**src/rtl/prng_pkg.sv**
```systemverilog
// prng_pkg: shared state encoding and active-high hex-to-7-segment table for the sample display
package prng_pkg;

   typedef enum logic [1:0] {
      ST_BLANK = 2'd0,
      ST_RUN   = 2'd1,
      ST_HOLD  = 2'd2
   } state_t;

   // Active-high form; segment polarity is applied by the display stage
   localparam logic [6:0] SEG_BLANK = 7'h00;

   // {g,f,e,d,c,b,a}, active-high
   localparam logic [6:0] HEX_TABLE [16] = '{
      7'h3F, 7'h06, 7'h5B, 7'h4F, 7'h66, 7'h6D, 7'h7D, 7'h07,
      7'h7F, 7'h6F, 7'h77, 7'h7C, 7'h39, 7'h5E, 7'h79, 7'h71
   };

   function automatic logic [6:0] hex_seg(input logic [3:0] d);
      return HEX_TABLE[d];
   endfunction

endpackage

```
**src/rtl/prng_sample_display_if.sv**
```systemverilog
// prng_sample_display_if: random byte in, button in, held sample and 7-segment digits out
interface prng_sample_display_if;
   logic [7:0] rnd_in;
   logic       hold_btn;
   logic [7:0] sample_out;
   logic       sample_valid;
   logic       tick_out;
   logic [1:0] state_out;
   logic [6:0] HEX0;
   logic [6:0] HEX1;

   modport master (
      output rnd_in, hold_btn,
      input  sample_out, sample_valid, tick_out, state_out, HEX0, HEX1
   );

   modport slave (
      input  rnd_in, hold_btn,
      output sample_out, sample_valid, tick_out, state_out, HEX0, HEX1
   );
endinterface

```
**src/rtl/btn_debounce.sv**
```systemverilog
// btn_debounce: 2-FF synchroniser plus stability counter; one-cycle pulse on accepted 0->1 level change
module btn_debounce #(
   parameter int DEBOUNCE_CYC = 500_000
) (
   input  logic CLK,
   input  logic EN,
   input  logic btn_raw,
   output logic level,
   output logic press_pulse
);

   localparam int DW = DEBOUNCE_CYC > 1 ? $clog2(DEBOUNCE_CYC) : 1;
   localparam logic [DW-1:0] LAST = DW'(DEBOUNCE_CYC - 1);

   logic          r_s1;
   logic          r_s2;
   logic          r_level;
   logic          r_press;
   logic [DW-1:0] r_cnt;
   logic          w_accept;

   // Counter only advances while a level change is pending, so it never exceeds LAST
   assign w_accept = (r_s2 != r_level) && (r_cnt == LAST);

   always_ff @(posedge CLK or negedge EN) begin
      if (!EN) begin
         r_s1    <= 1'b0;
         r_s2    <= 1'b0;
         r_level <= 1'b0;
         r_press <= 1'b0;
         r_cnt   <= '0;
      end else begin
         r_s1    <= btn_raw;
         r_s2    <= r_s1;
         r_cnt   <= (r_s2 == r_level || w_accept) ? '0 : r_cnt + 1'b1;
         r_level <= w_accept ? r_s2 : r_level;
         r_press <= w_accept & r_s2;
      end
   end

   assign level       = r_level;
   assign press_pulse = r_press;

endmodule

```
**src/rtl/prng_sample_display.sv**
```systemverilog
// prng_sample_display: samples the PRNG byte once per update period, holds it, and drives two hex digits;
// a debounced button toggles freeze/resume.
module prng_sample_display
   import prng_pkg::*;
#(
   parameter int CLK_HZ         = 50_000_000,
   parameter int UPDATE_HZ      = 1,
   parameter int DEBOUNCE_CYC   = 500_000,
   parameter int SEG_ACTIVE_LOW = 1
) (
   input  logic                  CLK,
   input  logic                  EN,
   prng_sample_display_if.slave  bus
);

   localparam int DIV = CLK_HZ / UPDATE_HZ;
   localparam int W   = $clog2(DIV);
   localparam logic [W-1:0] LAST = W'(DIV - 1);
   localparam logic [W-1:0] HALF = W'(DIV / 2);
   localparam logic [6:0] BLANK_OUT = SEG_ACTIVE_LOW != 0 ? ~SEG_BLANK : SEG_BLANK;

   logic [W-1:0] r_cnt;
   logic [W-1:0] w_cnt_nxt;
   logic         w_tick;
   logic         w_level;
   logic         w_press_pulse;
   logic         w_press;
   logic         r_tick_out;
   state_t       r_state;
   logic [7:0]   r_sample;
   logic         r_valid;
   logic [6:0]   r_hex0;
   logic [6:0]   r_hex1;

   function automatic logic [6:0] pol(input logic [6:0] s);
      return SEG_ACTIVE_LOW != 0 ? ~s : s;
   endfunction

   btn_debounce #(.DEBOUNCE_CYC(DEBOUNCE_CYC)) u_debounce (
      .CLK         (CLK),
      .EN          (EN),
      .btn_raw     (bus.hold_btn),
      .level       (w_level),
      .press_pulse (w_press_pulse)
   );

   assign w_press   = w_press_pulse & w_level;
   assign w_tick    = r_cnt == LAST;
   assign w_cnt_nxt = w_tick ? '0 : r_cnt + 1'b1;

   // tick_out is derived from the next count so it is high exactly while count >= DIV/2
   always_ff @(posedge CLK or negedge EN) begin
      if (!EN) begin
         r_cnt      <= '0;
         r_tick_out <= 1'b0;
         r_state    <= ST_BLANK;
         r_sample   <= '0;
         r_valid    <= 1'b0;
         r_hex0     <= BLANK_OUT;
         r_hex1     <= BLANK_OUT;
      end else begin
         r_cnt      <= w_cnt_nxt;
         r_tick_out <= w_cnt_nxt >= HALF;
         r_valid    <= 1'b0;
         r_hex0     <= r_state == ST_BLANK ? BLANK_OUT : pol(hex_seg(r_sample[3:0]));
         r_hex1     <= r_state == ST_BLANK ? BLANK_OUT : pol(hex_seg(r_sample[7:4]));
         case (r_state)
            ST_BLANK: begin
               if (w_tick) begin
                  r_sample <= bus.rnd_in;
                  r_valid  <= 1'b1;
                  r_state  <= ST_RUN;
               end
            end
            ST_RUN: begin
               if (w_tick) begin
                  r_sample <= bus.rnd_in;
                  r_valid  <= 1'b1;
               end
               if (w_press) r_state <= ST_HOLD;
            end
            ST_HOLD: begin
               if (w_press) r_state <= ST_RUN;
            end
            default: r_state <= ST_BLANK;
         endcase
      end
   end

   assign bus.sample_out   = r_sample;
   assign bus.sample_valid = r_valid;
   assign bus.tick_out     = r_tick_out;
   assign bus.state_out    = r_state;
   assign bus.HEX0         = r_hex0;
   assign bus.HEX1         = r_hex1;

endmodule
```
**src/flat_wrapper.sv**
```systemverilog
// flat-port wrapper written by rule: the top's interface ports become plain ports
module prng_sample_display_flat import prng_pkg::*;
#(
   parameter int CLK_HZ         = 50_000_000,
   parameter int UPDATE_HZ      = 1,
   parameter int DEBOUNCE_CYC   = 500_000,
   parameter int SEG_ACTIVE_LOW = 1
)
  (CLK, EN, bus_rnd_in, bus_hold_btn, bus_sample_out, bus_sample_valid, bus_tick_out, bus_state_out, bus_HEX0, bus_HEX1);
  prng_sample_display_if bus_i ();
  input  logic CLK;
  input  logic EN;
  input wire logic [$bits(bus_i.rnd_in)-1:0] bus_rnd_in;
  input wire logic [$bits(bus_i.hold_btn)-1:0] bus_hold_btn;
  output wire logic [$bits(bus_i.sample_out)-1:0] bus_sample_out;
  output wire logic [$bits(bus_i.sample_valid)-1:0] bus_sample_valid;
  output wire logic [$bits(bus_i.tick_out)-1:0] bus_tick_out;
  output wire logic [$bits(bus_i.state_out)-1:0] bus_state_out;
  output wire logic [$bits(bus_i.HEX0)-1:0] bus_HEX0;
  output wire logic [$bits(bus_i.HEX1)-1:0] bus_HEX1;
  assign bus_i.rnd_in = bus_rnd_in;
  assign bus_i.hold_btn = bus_hold_btn;
  assign bus_sample_out = bus_i.sample_out;
  assign bus_sample_valid = bus_i.sample_valid;
  assign bus_tick_out = bus_i.tick_out;
  assign bus_state_out = bus_i.state_out;
  assign bus_HEX0 = bus_i.HEX0;
  assign bus_HEX1 = bus_i.HEX1;
  prng_sample_display #(.CLK_HZ(CLK_HZ), .UPDATE_HZ(UPDATE_HZ), .DEBOUNCE_CYC(DEBOUNCE_CYC), .SEG_ACTIVE_LOW(SEG_ACTIVE_LOW)) u_core (.CLK(CLK), .EN(EN), .bus(bus_i));
endmodule
```
**config.mk**
```make
export PLATFORM = ihp-sg13g2
export DESIGN_NAME = prng_sample_display_flat
export DESIGN_NICKNAME = d
export VERILOG_FILES = /design/src/rtl/prng_pkg.sv /design/src/rtl/prng_sample_display_if.sv /design/src/rtl/btn_debounce.sv /design/src/rtl/prng_sample_display.sv /design/src/flat_wrapper.sv
export SDC_FILE = /design/constraint.sdc
export NUM_CORES = 1
export LEC_CHECK = 0
export BUFFER_PORTS_ARGS = -buffer_cell sg13g2_buf_2
export CORE_UTILIZATION = 61
export CTS_CLUSTER_DIAMETER = 120
export DETAILED_ROUTE_END_ITERATION = 12
export PLACE_DENSITY = 0.85
export SLEW_MARGIN = 15
export SYNTH_ARGS = -nofsm -noshare
export SYNTH_HDL_FRONTEND = slang
export SYNTH_SLANG_ARGS = --single-unit
```
**constraint.sdc**
```tcl
create_clock -name CLK -period 4.5 [get_ports CLK]
set_clock_uncertainty 0.05 [all_clocks]
set_input_delay 1.125 -clock CLK [delete_from_list [all_inputs] [get_ports CLK]]
set_output_delay 1.125 -clock CLK [all_outputs]
set_load 0.01 [all_outputs]
```
==> flow_metrics.tcl, run 1 <==
set metrics [dict create \
    seq_area_frac_synth 0.557 \
    post-place-cells 421 \
    critPathKind "primary input to async pin" \
    synth.cell_area_um2 6600 \
    ys_types 31 \
    sw_frac_of_total 0.134 \
    vias 2742 \
    coreArea_um2 10600 \
    firstDrtPassIters 4 \
    ys_ff_latch 75 \
    grt_usage 0.0770 \
    syn_nets 384 \
    cp-end-kind "async pin" \
    metal4WireLength_um 318 \
    drc 0 \
    grt_max_degree 17 \
    cts.path.max_buffers 2 \
    die-height_um 139 \
    seqPwrFrac 0.664 \
    seq_area_um2 3670 \
    top_usage_layer "Metal2" \
    cts_tree "built" \
    final_max_slew_viol_count 0 \
    cts_resized 0 \
    ys_warn_count 1 \
    ant_nets 0 \
    antenna_found_initial 0 \
    place.gp.congestion 0.449 \
    ir_drop_uv 1720 \
    path_cells "buf_2 -> buf_1 -> buf_1 -> buf_1 -> buf_1" \
    combPwrFrac 0.012 \
    rsz0062_at_grt "no" \
    worstHoldPathType "register to register" \
    wl_per_cell_um 22.7 \
    clock-root-buffer "buf_4" \
    areaGrowthSynthToFinish_pct 12.5 \
    slowest_stage "buf_1" \
    post-route-period-util 0.429 \
    worstPathRequired_ns 4.61 \
    postCtsSetupRepairBufs 0 \
    cts.sinks 75 \
    num-fill-cells 478 \
    worst_pin_slew_ns 0.332 \
    critPathLaunchType "primary input" \
    cts_hold_buf 0 \
    grt_util_metal4 0.00121 \
    layout_commonest_cell "dfrbpq_1" \
    clk_latency_ns 0.33 \
    synthCells 373 \
    path_buf_inv 5 \
    r2r_start "u_core.r_cnt[0]$_DFF_PN0_" \
    synth_ff_type "dfrbpq_1" \
    cp_max_fo 8 \
    hold_viol_final 0 \
    routed_wl_um 10100 \
    clk_pin_slew_worst_paths_ns 0.03 \
    max_freq_mhz 518 \
    p_int_mw 1.18 \
    io_pins 37 \
    port_buffers 36 \
    setup_viol 0 \
    fin_cells 443 \
    initial_utilization 0.623 \
    h-tree-depth 4 \
    syn_avg_cell_area_um2 17.7 \
    fp.dieW_um 139 \
    route.metal3.wl_um 4060 \
    setup.worst_path.start "EN" \
    violations "fanout limit" \
    n_tap_cell 0 \
    drt_iter0_markers 252 \
    grt_pass1_wl_um 16800 \
    vias_per_cell 6.19 \
    setup-tns-final_ns 0 \
    netSwitchingPower_mw 0.182 \
    drive_above_1_share 0.147 \
    metal2_usage 0.216 \
    power_frac_clock 0.324 \
    numCtsBuffers 17 \
    crit_family "buffers and inverters" \
    status "finished, violations left" \
    grt_use_metal3 0.105 \
    min_from "u_core.u_debounce.r_s1$_DFF_PN0_" \
    leakage_nw 240 \
    fp.dieArea_um2 19300 \
    grt_pass1_vias 2703 \
    cpPeakStageDelay_ns 0.24 \
    num_rows 27 \
    multi_input_comb_area_um2 2670 \
    min_period_ns 1.93 \
    slew_headroom 0.867 \
    maxCapViolCount 0 \
    cp_common_cell "buf_1" \
    power_density_nw_per_um2 183 \
    layout_common_cells "75 x dfrbpq_1, 50 x nor2_1, 36 x buf_2" \
    nets 451 \
    grt_overflow_total 0 \
    antenna_cells 0 \
    finish.utilization 0.701 \
    critPathArrivalTime_ns 2.04 \
    wl_metal2_um 5700 \
    drv_fanout 1 \
    hpwlAfterDp_um 7580 \
]
## power by group through the flow
stage               Combinational [mW]  Clock [mW]  Sequential, mW
floorplan                      0.00347           0           0.911
global placement                0.0166           0           0.911
detailed placement              0.0171           0           0.911
CTS                             0.0172       0.448           0.902
global route                    0.0191       0.475           0.901
finish                          0.0168       0.439           0.902
## synth_stat cells (10+ instances only)
| master | instances | area (µm²) |
|---|---|---|
| nand4_1 | 10 | 109 |
| nand3_1 | 16 | 145 |
| nor3_1 | 14 | 127 |
| nor2_1 | 50 | 363 |
| inv_1 | 29 | 158 |
| dfrbpq_1 | 75 | 3670 |
| nand2_1 | 32 | 232 |
| xnor2_1 | 25 | 363 |
| o21ai_1 | 13 | 118 |
| xor2_1 | 16 | 232 |
| a21oi_1 | 15 | 136 |
## metal layers
layer,part of all wire,vias up
Metal1,-,1464
Metal2,0.57,1205
Metal3,0.40,73
Metal4,0.032,0
Metal5,0,-
## flip-flops by register name, indices dropped and copies added, names as in the netlist
signal,cells
u_core.u_debounce.r_s2,1
u_core.bus.HEX1,7
u_core.u_debounce.r_s1,1
u_core.r_cnt,26
u_core.bus.sample_out,8
u_core.u_debounce.press_pulse,1
u_core.bus.HEX0,7
u_core.u_debounce.level,1
u_core.bus.sample_valid,1
u_core.bus.tick_out,1
u_core.bus.state_out,2
u_core.u_debounce.r_cnt,19
## through the flow
| stage | power [mW] | worst slack, ns | hold WS [ns] | area, µm² |
|---|---|---|---|---|
| after floorplan | 0.915 | 3.06 | 0.134 | 6600 |
| after global placement | 0.927 | 2.25 | 0.143 | 7000 |
| after detailed placement | 0.928 | 2.20 | 0.136 | 7000 |
| after CTS | 1.37 | 2.55 | 0.151 | 7420 |
| after global routing | 1.40 | 2.48 | 0.163 | 7420 |
| final | 1.36 | 2.57 | 0.150 | 7420 |
## final timing paths
check / endpoint / slack (ns) / cells past startpoint
hold / removal: u_core.u_debounce.r_s2$_DFF_PN0_ / 0.15 / 0
setup reg to reg: u_core.bus.sample_out[5]$_DFFE_PN0P_ / 2.81 / 6
setup / recovery: u_core.u_debounce.r_cnt[5]$_DFF_PN0_ / 2.57 / 5
min in group asynchronous: u_core.u_debounce.r_cnt[16]$_DFF_PN0_ / 0.94 / 1
hold reg to reg: u_core.u_debounce.r_s2$_DFF_PN0_ / 0.15 / 0
max in group CLK: bus_sample_out[5] / 2.60 / 1
## cell families (layout without fill, tap and decap cells)
kind of cell,after synthesis,in the layout,share of synthesized area
flops,75,75,0.557
compound gates,41,41,0.0655
simple gates,166,166,0.220
mux,10,10,0.0297
buf+inv,40,110,0.0377
xor+xnor,41,41,0.0902
## final cells by class
type / instances / area share
inverter: 29 / 0.0213
timing repair buffer: 59 / 0.0665
multi-input combinational: 258 / 0.360
clock buffer: 17 / 0.0528
clock inverter: 5 / 0.00367
sequential: 75 / 0.495
No activity file was read; power rests on OpenSTA's default activity.
==> run 2: changes to the inputs <==
--- a/config.mk
+++ b/config.mk
@@ -5,11 +5,12 @@
 export SDC_FILE = /design/constraint.sdc
 export NUM_CORES = 1
 export LEC_CHECK = 0
+export ABC_AREA = 1
 export BUFFER_PORTS_ARGS = -buffer_cell sg13g2_buf_2
-export CORE_UTILIZATION = 61
+export CORE_UTILIZATION = 52
 export CTS_CLUSTER_DIAMETER = 120
 export DETAILED_ROUTE_END_ITERATION = 12
-export PLACE_DENSITY = 0.85
+export PLACE_DENSITY = 0.77
 export SLEW_MARGIN = 15
 export SYNTH_ARGS = -nofsm -noshare
 export SYNTH_HDL_FRONTEND = slang
==> constraint.sdc (replaced) <==
create_clock -name CLK -period 1.7 [get_ports CLK]
set_clock_uncertainty 0.05 [all_clocks]
set_input_delay 0.425 -clock CLK [delete_from_list [all_inputs] [get_ports CLK]]
set_output_delay 0.425 -clock CLK [all_outputs]
set_load 0.01 [all_outputs]
==> run 2 against run 1 <==
Against the previous run: the run ends with fanout limit, setup timing unresolved; die area increased by 9.2%; combinational power increased to 2.8 times the previous value; critical path depth increased by 9; routed wire length increased by 8.8%; clock power increased to 2.9 times the previous value; global-route usage decreased by 0.37 points; power increased to 2.7 times the previous value; first-iteration DRC count decreased by 13%.
==> flow_metrics.tcl, run 2 <==
set metrics [dict create \
    clock-root-buffer "buf_4" \
    critPathArrivalTime_ns 2.00 \
    yosysMostFrequentCell "dfrbpq_1" \
    worstHoldPathType "primary input to register" \
    vias_per_cell 5.46 \
    ant_nets 0 \
    ys_warn_count 1 \
    coreArea_um2 11600 \
    status "finished, violations left" \
    ir_drop_uv 3360 \
    combPwrFrac 0.013 \
    synth_compound_area_frac 0.0772 \
    setup_viol 5 \
    cp_common_cell "nor3_2" \
    synth.area.mux_share 0 \
    fin_cells 556 \
    yosys.area.top_type_share 0.581 \
    p_int_mw 3.15 \
    cts.path.max_buffers 2 \
    port_buffers 36 \
    multi_input_comb_area_um2 2320 \
    num_rows 28 \
    yosys.area.top_type "dfrbpq_1" \
    seq_area_um2 3680 \
    die-height_um 145 \
    slew_headroom 0.902 \
    cp_max_fo 4 \
    grt_pass1_vias 3015 \
    fp.dieArea_um2 21100 \
    areaGrowthSynthToFinish_pct 25.2 \
    final_max_slew_viol_count 0 \
    seq_area_frac_synth 0.581 \
    grt_max_degree 17 \
    firstDrtPassIters 4 \
    cts_tree "built" \
    ys_ff_latch 75 \
    wl_per_cell_um 19.7 \
    max_freq_mhz 543 \
    ys_types 24 \
    io_pins 37 \
    post-route-period-util 1.08 \
    routed_wl_um 11000 \
    layout_common_cells "95 x buf_1, 70 x dfrbpq_1, 68 x inv_1" \
    path_cells "nand2_2 -> nor3_2 -> nand4_1 -> nor3_2 -> nand3_1 -> nor3_2 -> nand3_1 -> nor3_2 -> nand3_1 -> nand2b_2 -> buf_1 -> xnor2_1 -> nand2_1 -> nand2_1" \
    worstPathRequired_ns 1.86 \
    slowest_stage "dfrbpq_2" \
    drv_fanout 1 \
    power_density_nw_per_um2 464 \
    h-tree-depth 4 \
    power_frac_clock 0.345 \
    largest_register_ffs 26 \
    clk_latency_ns 0.33 \
    synth.area.top_cells "dfrbpq_1 58%, nand2_1 6.9%, nor2_1 6.2%, inv_1 6.1%, nor3_1 4.7%" \
    cts.sinks 75 \
    drive_above_1_share 0.183 \
    layout_commonest_cell "buf_1" \
    yosys.area_share.simple 0.245 \
    worst_pin_slew_ns 0.246 \
    antenna_found_initial 0 \
    numCtsBuffers 17 \
    nets 554 \
    drc 0 \
    antenna_cells 0 \
    synth_commonest_cells "75 x dfrbpq_1, 71 x inv_1, 60 x nand2_1" \
    cts_hold_buf 0 \
    hold_viol_final 0 \
    place.gp.congestion 0.504 \
    vias 3035 \
    syn_nets 412 \
    cpPeakStageDelay_ns 0.19 \
    netSwitchingPower_mw 0.517 \
    post-place-cells 486 \
    hpwlAfterDp_um 7750 \
    route.metal3.wl_um 4140 \
    grt_pass1_wl_um 17900 \
    setup-tns-final_ns -0.478 \
    grt_usage 0.0733 \
    critPathKind "register to register" \
    clk_pin_slew_worst_paths_ns 0.03 \
    synth.cell_area_um2 6320 \
    metal4WireLength_um 531 \
    min_period_ns 1.84 \
    n_tap_cell 0 \
    num-fill-cells 541 \
    seqPwrFrac 0.642 \
    cp-end-kind "register" \
    syn_avg_cell_area_um2 15.8 \
    critPathLaunchType "register" \
    violations "fanout limit, setup timing" \
    synth_ff_type "dfrbpq_1" \
    wl_metal2_um 6290 \
    setup_slack_ns -0.141 \
    regMostFlops "u_core.r_cnt" \
    synth_xor_area_frac 0.0299 \
    drt_iter0_markers 219 \
    synth_comb_area_leader "simple AND/OR/NAND/NOR gates" \
    synthCells 401 \
    maxCapViolCount 0 \
    rsz0062_at_grt "yes" \
    sw_frac_of_total 0.141 \
    highest_layer "Metal4" \
    initial_utilization 0.543 \
    fp.dieW_um 145 \
    grt_overflow_total 0 \
    leakage_nw 279 \
]
==> run 2: cell count changes in the layout (fill, tap and decap cells not counted), moves of 7 or more <==
cell / previous run / this run
nor3_2: 0 / 8
inv_1: 34 / 68
mux2_2: 8 / 0
nand4_1: 10 / 2
xnor2_1: 25 / 7
nand2_1: 32 / 49
buf_1: 23 / 95
inv_2: 0 / 9
nand2_2: 1 / 12
nand2b_1: 8 / 1
xor2_1: 16 / 6
nor3_1: 14 / 29
==> run 2: cells by family after synthesis <==
family | after synthesis
AOI/OAI and AO/OA | 49
buffers and inverters | 76
xor gates and xnor gates | 13
and+or+nand+nor | 188
DFF | 75
==> run 2: stage by stage <==
stage | utilization | hold slack (ns) | total power, mW | area [µm²] | setup slack (ns)
2_1_floorplan | - | 0.134 | 2.39 | 6370 | -0.411
3_3_place_gp | 0.608 | 0.134 | 2.43 | 7070 | -0.00374
3_5_place_dp | 0.608 | 0.134 | 2.43 | 7070 | -0.114
4_1_cts | 0.661 | 0.119 | 3.69 | 7690 | -0.0835
5_1_grt | 0.680 | 0.0974 | 3.78 | 7910 | -0.335
6_report | 0.680 | 0.131 | 3.67 | 7910 | -0.141
==> run 2: timing repair <==
item / in CTS / in global routing
setup endpoints to repair: 5 / 18
pin swaps: 3 / 7
setup buffers: 17 / 27
resized for setup: 4 / 21
==> run 2: worst paths after layout <==
check                                                  from                                    to  slack [ns]  cells past startpoint
min reg2reg                u_core.u_debounce.r_s1$_DFF_PN0_      u_core.u_debounce.r_s2$_DFF_PN0_        0.14                      0
max in group asynchronous                                EN            u_core.r_cnt[18]$_DFF_PN0_        0.87                      3
max                               u_core.r_cnt[0]$_DFF_PN0_         u_core.bus.tick_out$_DFF_PN0_       -0.14                     14
max reg2reg                       u_core.r_cnt[0]$_DFF_PN0_         u_core.bus.tick_out$_DFF_PN0_       -0.14                     14
min in group asynchronous                                EN  u_core.bus.sample_out[1]$_DFFE_PN0P_        0.27                      1
min                                            bus_hold_btn      u_core.u_debounce.r_s1$_DFF_PN0_        0.13                      1
==> run 2: worst max-delay path, delay by kind of cell, from the launching register on <==
kind / cells / cell delay, ns
xor gates and xnor gates: 1 / 0.11
buffers and inverters: 1 / 0.09
DFF: 1 / 0.19
and+or+nand+nor: 12 / 1.29
==> run 2: routing by layer <==
layer | vias up | track usage
Metal5 | - | 0
Metal3 | 94 | 0.103
Metal1 | 1643 | -
Metal2 | 1298 | 0.198
Metal4 | 0 | 0.00523
==> run 2: layout make-up <==
class,instances,area share
Sequential cell,75,0.465
Multi-Input combinational cell,250,0.293
Timing Repair Buffer,127,0.127
Clock buffer,27,0.0587
Inverter,72,0.0516
Clock inverter,5,0.00344
==> run 2: power by group through the flow <==
stage	Sequential [mW]	Clock [mW]	Combinational, mW
CTS	2.36	1.28	0.0474
floorplan	2.38	0	0.00766
global route	2.36	1.37	0.0544
global placement	2.38	0	0.0459
finish	2.36	1.27	0.0478
detailed placement	2.38	0	0.0469
==> run 3: changes to the inputs <==
--- a/config.mk
+++ b/config.mk
@@ -11,6 +11,7 @@
 export CTS_CLUSTER_DIAMETER = 120
 export DETAILED_ROUTE_END_ITERATION = 12
 export PLACE_DENSITY = 0.77
+export SKIP_LAST_GASP = 1
 export SLEW_MARGIN = 15
 export SYNTH_ARGS = -nofsm -noshare
 export SYNTH_HDL_FRONTEND = slang
==> run 3 against run 2 <==
Against the previous run: the run still ends with fanout limit, setup timing unresolved; final cell count did not move; first-iteration DRC count grew 21%; critical path depth unchanged; via count is essentially flat; power is essentially flat; highest routed layer unchanged.
==> flow_metrics.tcl, run 3 (same netlist as run 2, synthesis figures left out) <==
set metrics [dict create \
    routed_wl_um 10900 \
    place.gp.congestion 0.504 \
    firstDrtPassIters 4 \
    rsz0062_at_grt "yes" \
    maxCapViolCount 0 \
    critPathKind "register to register" \
    regMostFlops "u_core.r_cnt" \
    die-height_um 145 \
    num-fill-cells 547 \
    violations "fanout limit, setup timing" \
    vias_per_cell 5.46 \
    leakage_nw 279 \
    cts.path.max_buffers 2 \
    status "finished, violations left" \
    setup-tns-final_ns -0.528 \
    crit_end "u_core.bus.tick_out$_DFF_PN0_" \
    power_density_nw_per_um2 465 \
    setup_viol 7 \
    cp_max_fo 4 \
    coreArea_um2 11600 \
    slew_headroom 0.902 \
    worstPathRequired_ns 1.86 \
    wl_per_cell_um 19.6 \
    n_tap_cell 0 \
    drt_iter0_markers 266 \
    largest_register_ffs 26 \
    io_pins 37 \
    hold_viol_final 0 \
    grt_max_degree 17 \
    clock-root-buffer "buf_4" \
    worst_pin_slew_ns 0.246 \
    p_total_mw 3.67 \
    min_period_ns 1.84 \
    cts_hold_buf 0 \
    r2r_start "u_core.r_cnt[0]$_DFF_PN0_" \
    areaGrowthSynthToFinish_pct 24.9 \
    final_max_slew_viol_count 0 \
    drc 0 \
    critPathLaunchType "register" \
    max_freq_mhz 543 \
    drive_above_1_share 0.174 \
    numCtsBuffers 17 \
    critPathArrivalTime_ns 2.00 \
    ir_drop_uv 3360 \
    holdPathStages 1 \
    hpwlAfterDp_um 7750 \
    drv_fanout 1 \
    antenna_found_initial 0 \
    antenna_cells 0 \
    ant_nets 0 \
    initial_utilization 0.543 \
    fp.dieArea_um2 21100 \
    clk_latency_ns 0.33 \
    r2r_slack_ns -0.14 \
    grt_pass1_wl_um 17900 \
    grt_usage 0.0733 \
    fp.dieW_um 145 \
    h-tree-depth 4 \
    cts.sinks 75 \
    reg2reg_to "u_core.bus.tick_out$_DFF_PN0_" \
    num_rows 28 \
    grt_overflow_total 0 \
    vias 3036 \
    cts_tree "built" \
    r2r_cells 14 \
    setup.worst_path.start "u_core.r_cnt[0]$_DFF_PN0_" \
    layout_commonest_cell "buf_1" \
    setup_slack_ns -0.140 \
    nets 554 \
    worstHoldPathType "primary input to register" \
    post-route-period-util 1.08 \
    cp-end-kind "register" \
    clk_pin_slew_worst_paths_ns 0.03 \
    layout_common_cells "95 x buf_1, 70 x inv_1, 70 x dfrbpq_1" \
    grt_pass1_vias 3015 \
    port_buffers 36 \
]
## run 3: cell count changes in the layout (fill, tap and decap cells not counted)
cell | before | now
nor2_2 | 6 | 5
nor2_1 | 48 | 49
inv_2 | 9 | 7
nor3_1 | 29 | 30
nor3_2 | 8 | 7
and2_2 | 1 | 0
and2_1 | 3 | 4
inv_1 | 68 | 70
## run 3: worst min path at each step
stage                                           startpoint                               end  slack, ns
after floorplan           u_core.u_debounce.r_s1$_DFF_PN0_  u_core.u_debounce.r_s2$_DFF_PN0_       0.13
after global placement    u_core.u_debounce.r_s1$_DFF_PN0_  u_core.u_debounce.r_s2$_DFF_PN0_       0.13
after detailed placement  u_core.u_debounce.r_s1$_DFF_PN0_  u_core.u_debounce.r_s2$_DFF_PN0_       0.13
after CTS                                     bus_hold_btn  u_core.u_debounce.r_s1$_DFF_PN0_       0.12
after global routing                          bus_hold_btn  u_core.u_debounce.r_s1$_DFF_PN0_        0.1
final                                         bus_hold_btn  u_core.u_debounce.r_s1$_DFF_PN0_       0.13
## run 3: per-stage QoR
step,utilization,area (µm²),cells,setup slack (ns),hold slack [ns]
after floorplan,-,6370,401,-0.411,0.134
after global placement,0.608,7070,486,-0.00374,0.134
after detailed placement,0.608,7070,486,-0.114,0.134
after CTS,0.661,7690,535,-0.0835,0.119
after global routing,0.679,7900,556,-0.335,0.0974
final,0.679,7900,556,-0.140,0.133
## run 3: where the power goes
group	switching, mW	internal [mW]	total, mW
clock	0.480	0.783	1.26
sequential	0.00282	2.36	2.36
combinational	0.0323	0.0154	0.0478
## run 3: final cells by class
cell class | count | area, µm² | area share
sequential | 75 | 3680 | 0.466
multi-input combinational | 250 | 2310 | 0.292
timing repair buffer | 127 | 1010 | 0.128
clock buffer | 27 | 464 | 0.0588
inverter | 72 | 405 | 0.0512
clock inverter | 5 | 27.2 | 0.00345
## run 3: repair_timing
item,CTS,global route
pin swaps,3,7
setup endpoints to repair,5,18
setup buffers,17,27
gates cloned,0,0
endpoints found under the hold margin,0,0
gates resized for setup,4,16
## run 3: metal layers
layer | wire [µm] | global-route usage | part of all wire
Metal5 | 0 | 0 | 0
Metal3 | 4130 | 0.103 | 0.38
Metal4 | 580 | 0.00523 | 0.053
Metal2 | 6190 | 0.198 | 0.57
## run 3: critical path, stage by stage, from the launching register on
cell and delay, ns:
dfrbpq_2 0.19, nand2_2 0.06, nor3_2 0.10, nand4_1 0.16
nor3_2 0.12, nand3_1 0.12, nor3_2 0.10, nand3_1 0.13
nor3_2 0.11, nand3_1 0.13, nand2b_2 0.16, buf_1 0.09
xnor2_1 0.11, nand2_1 0.07, nand2_1 0.03
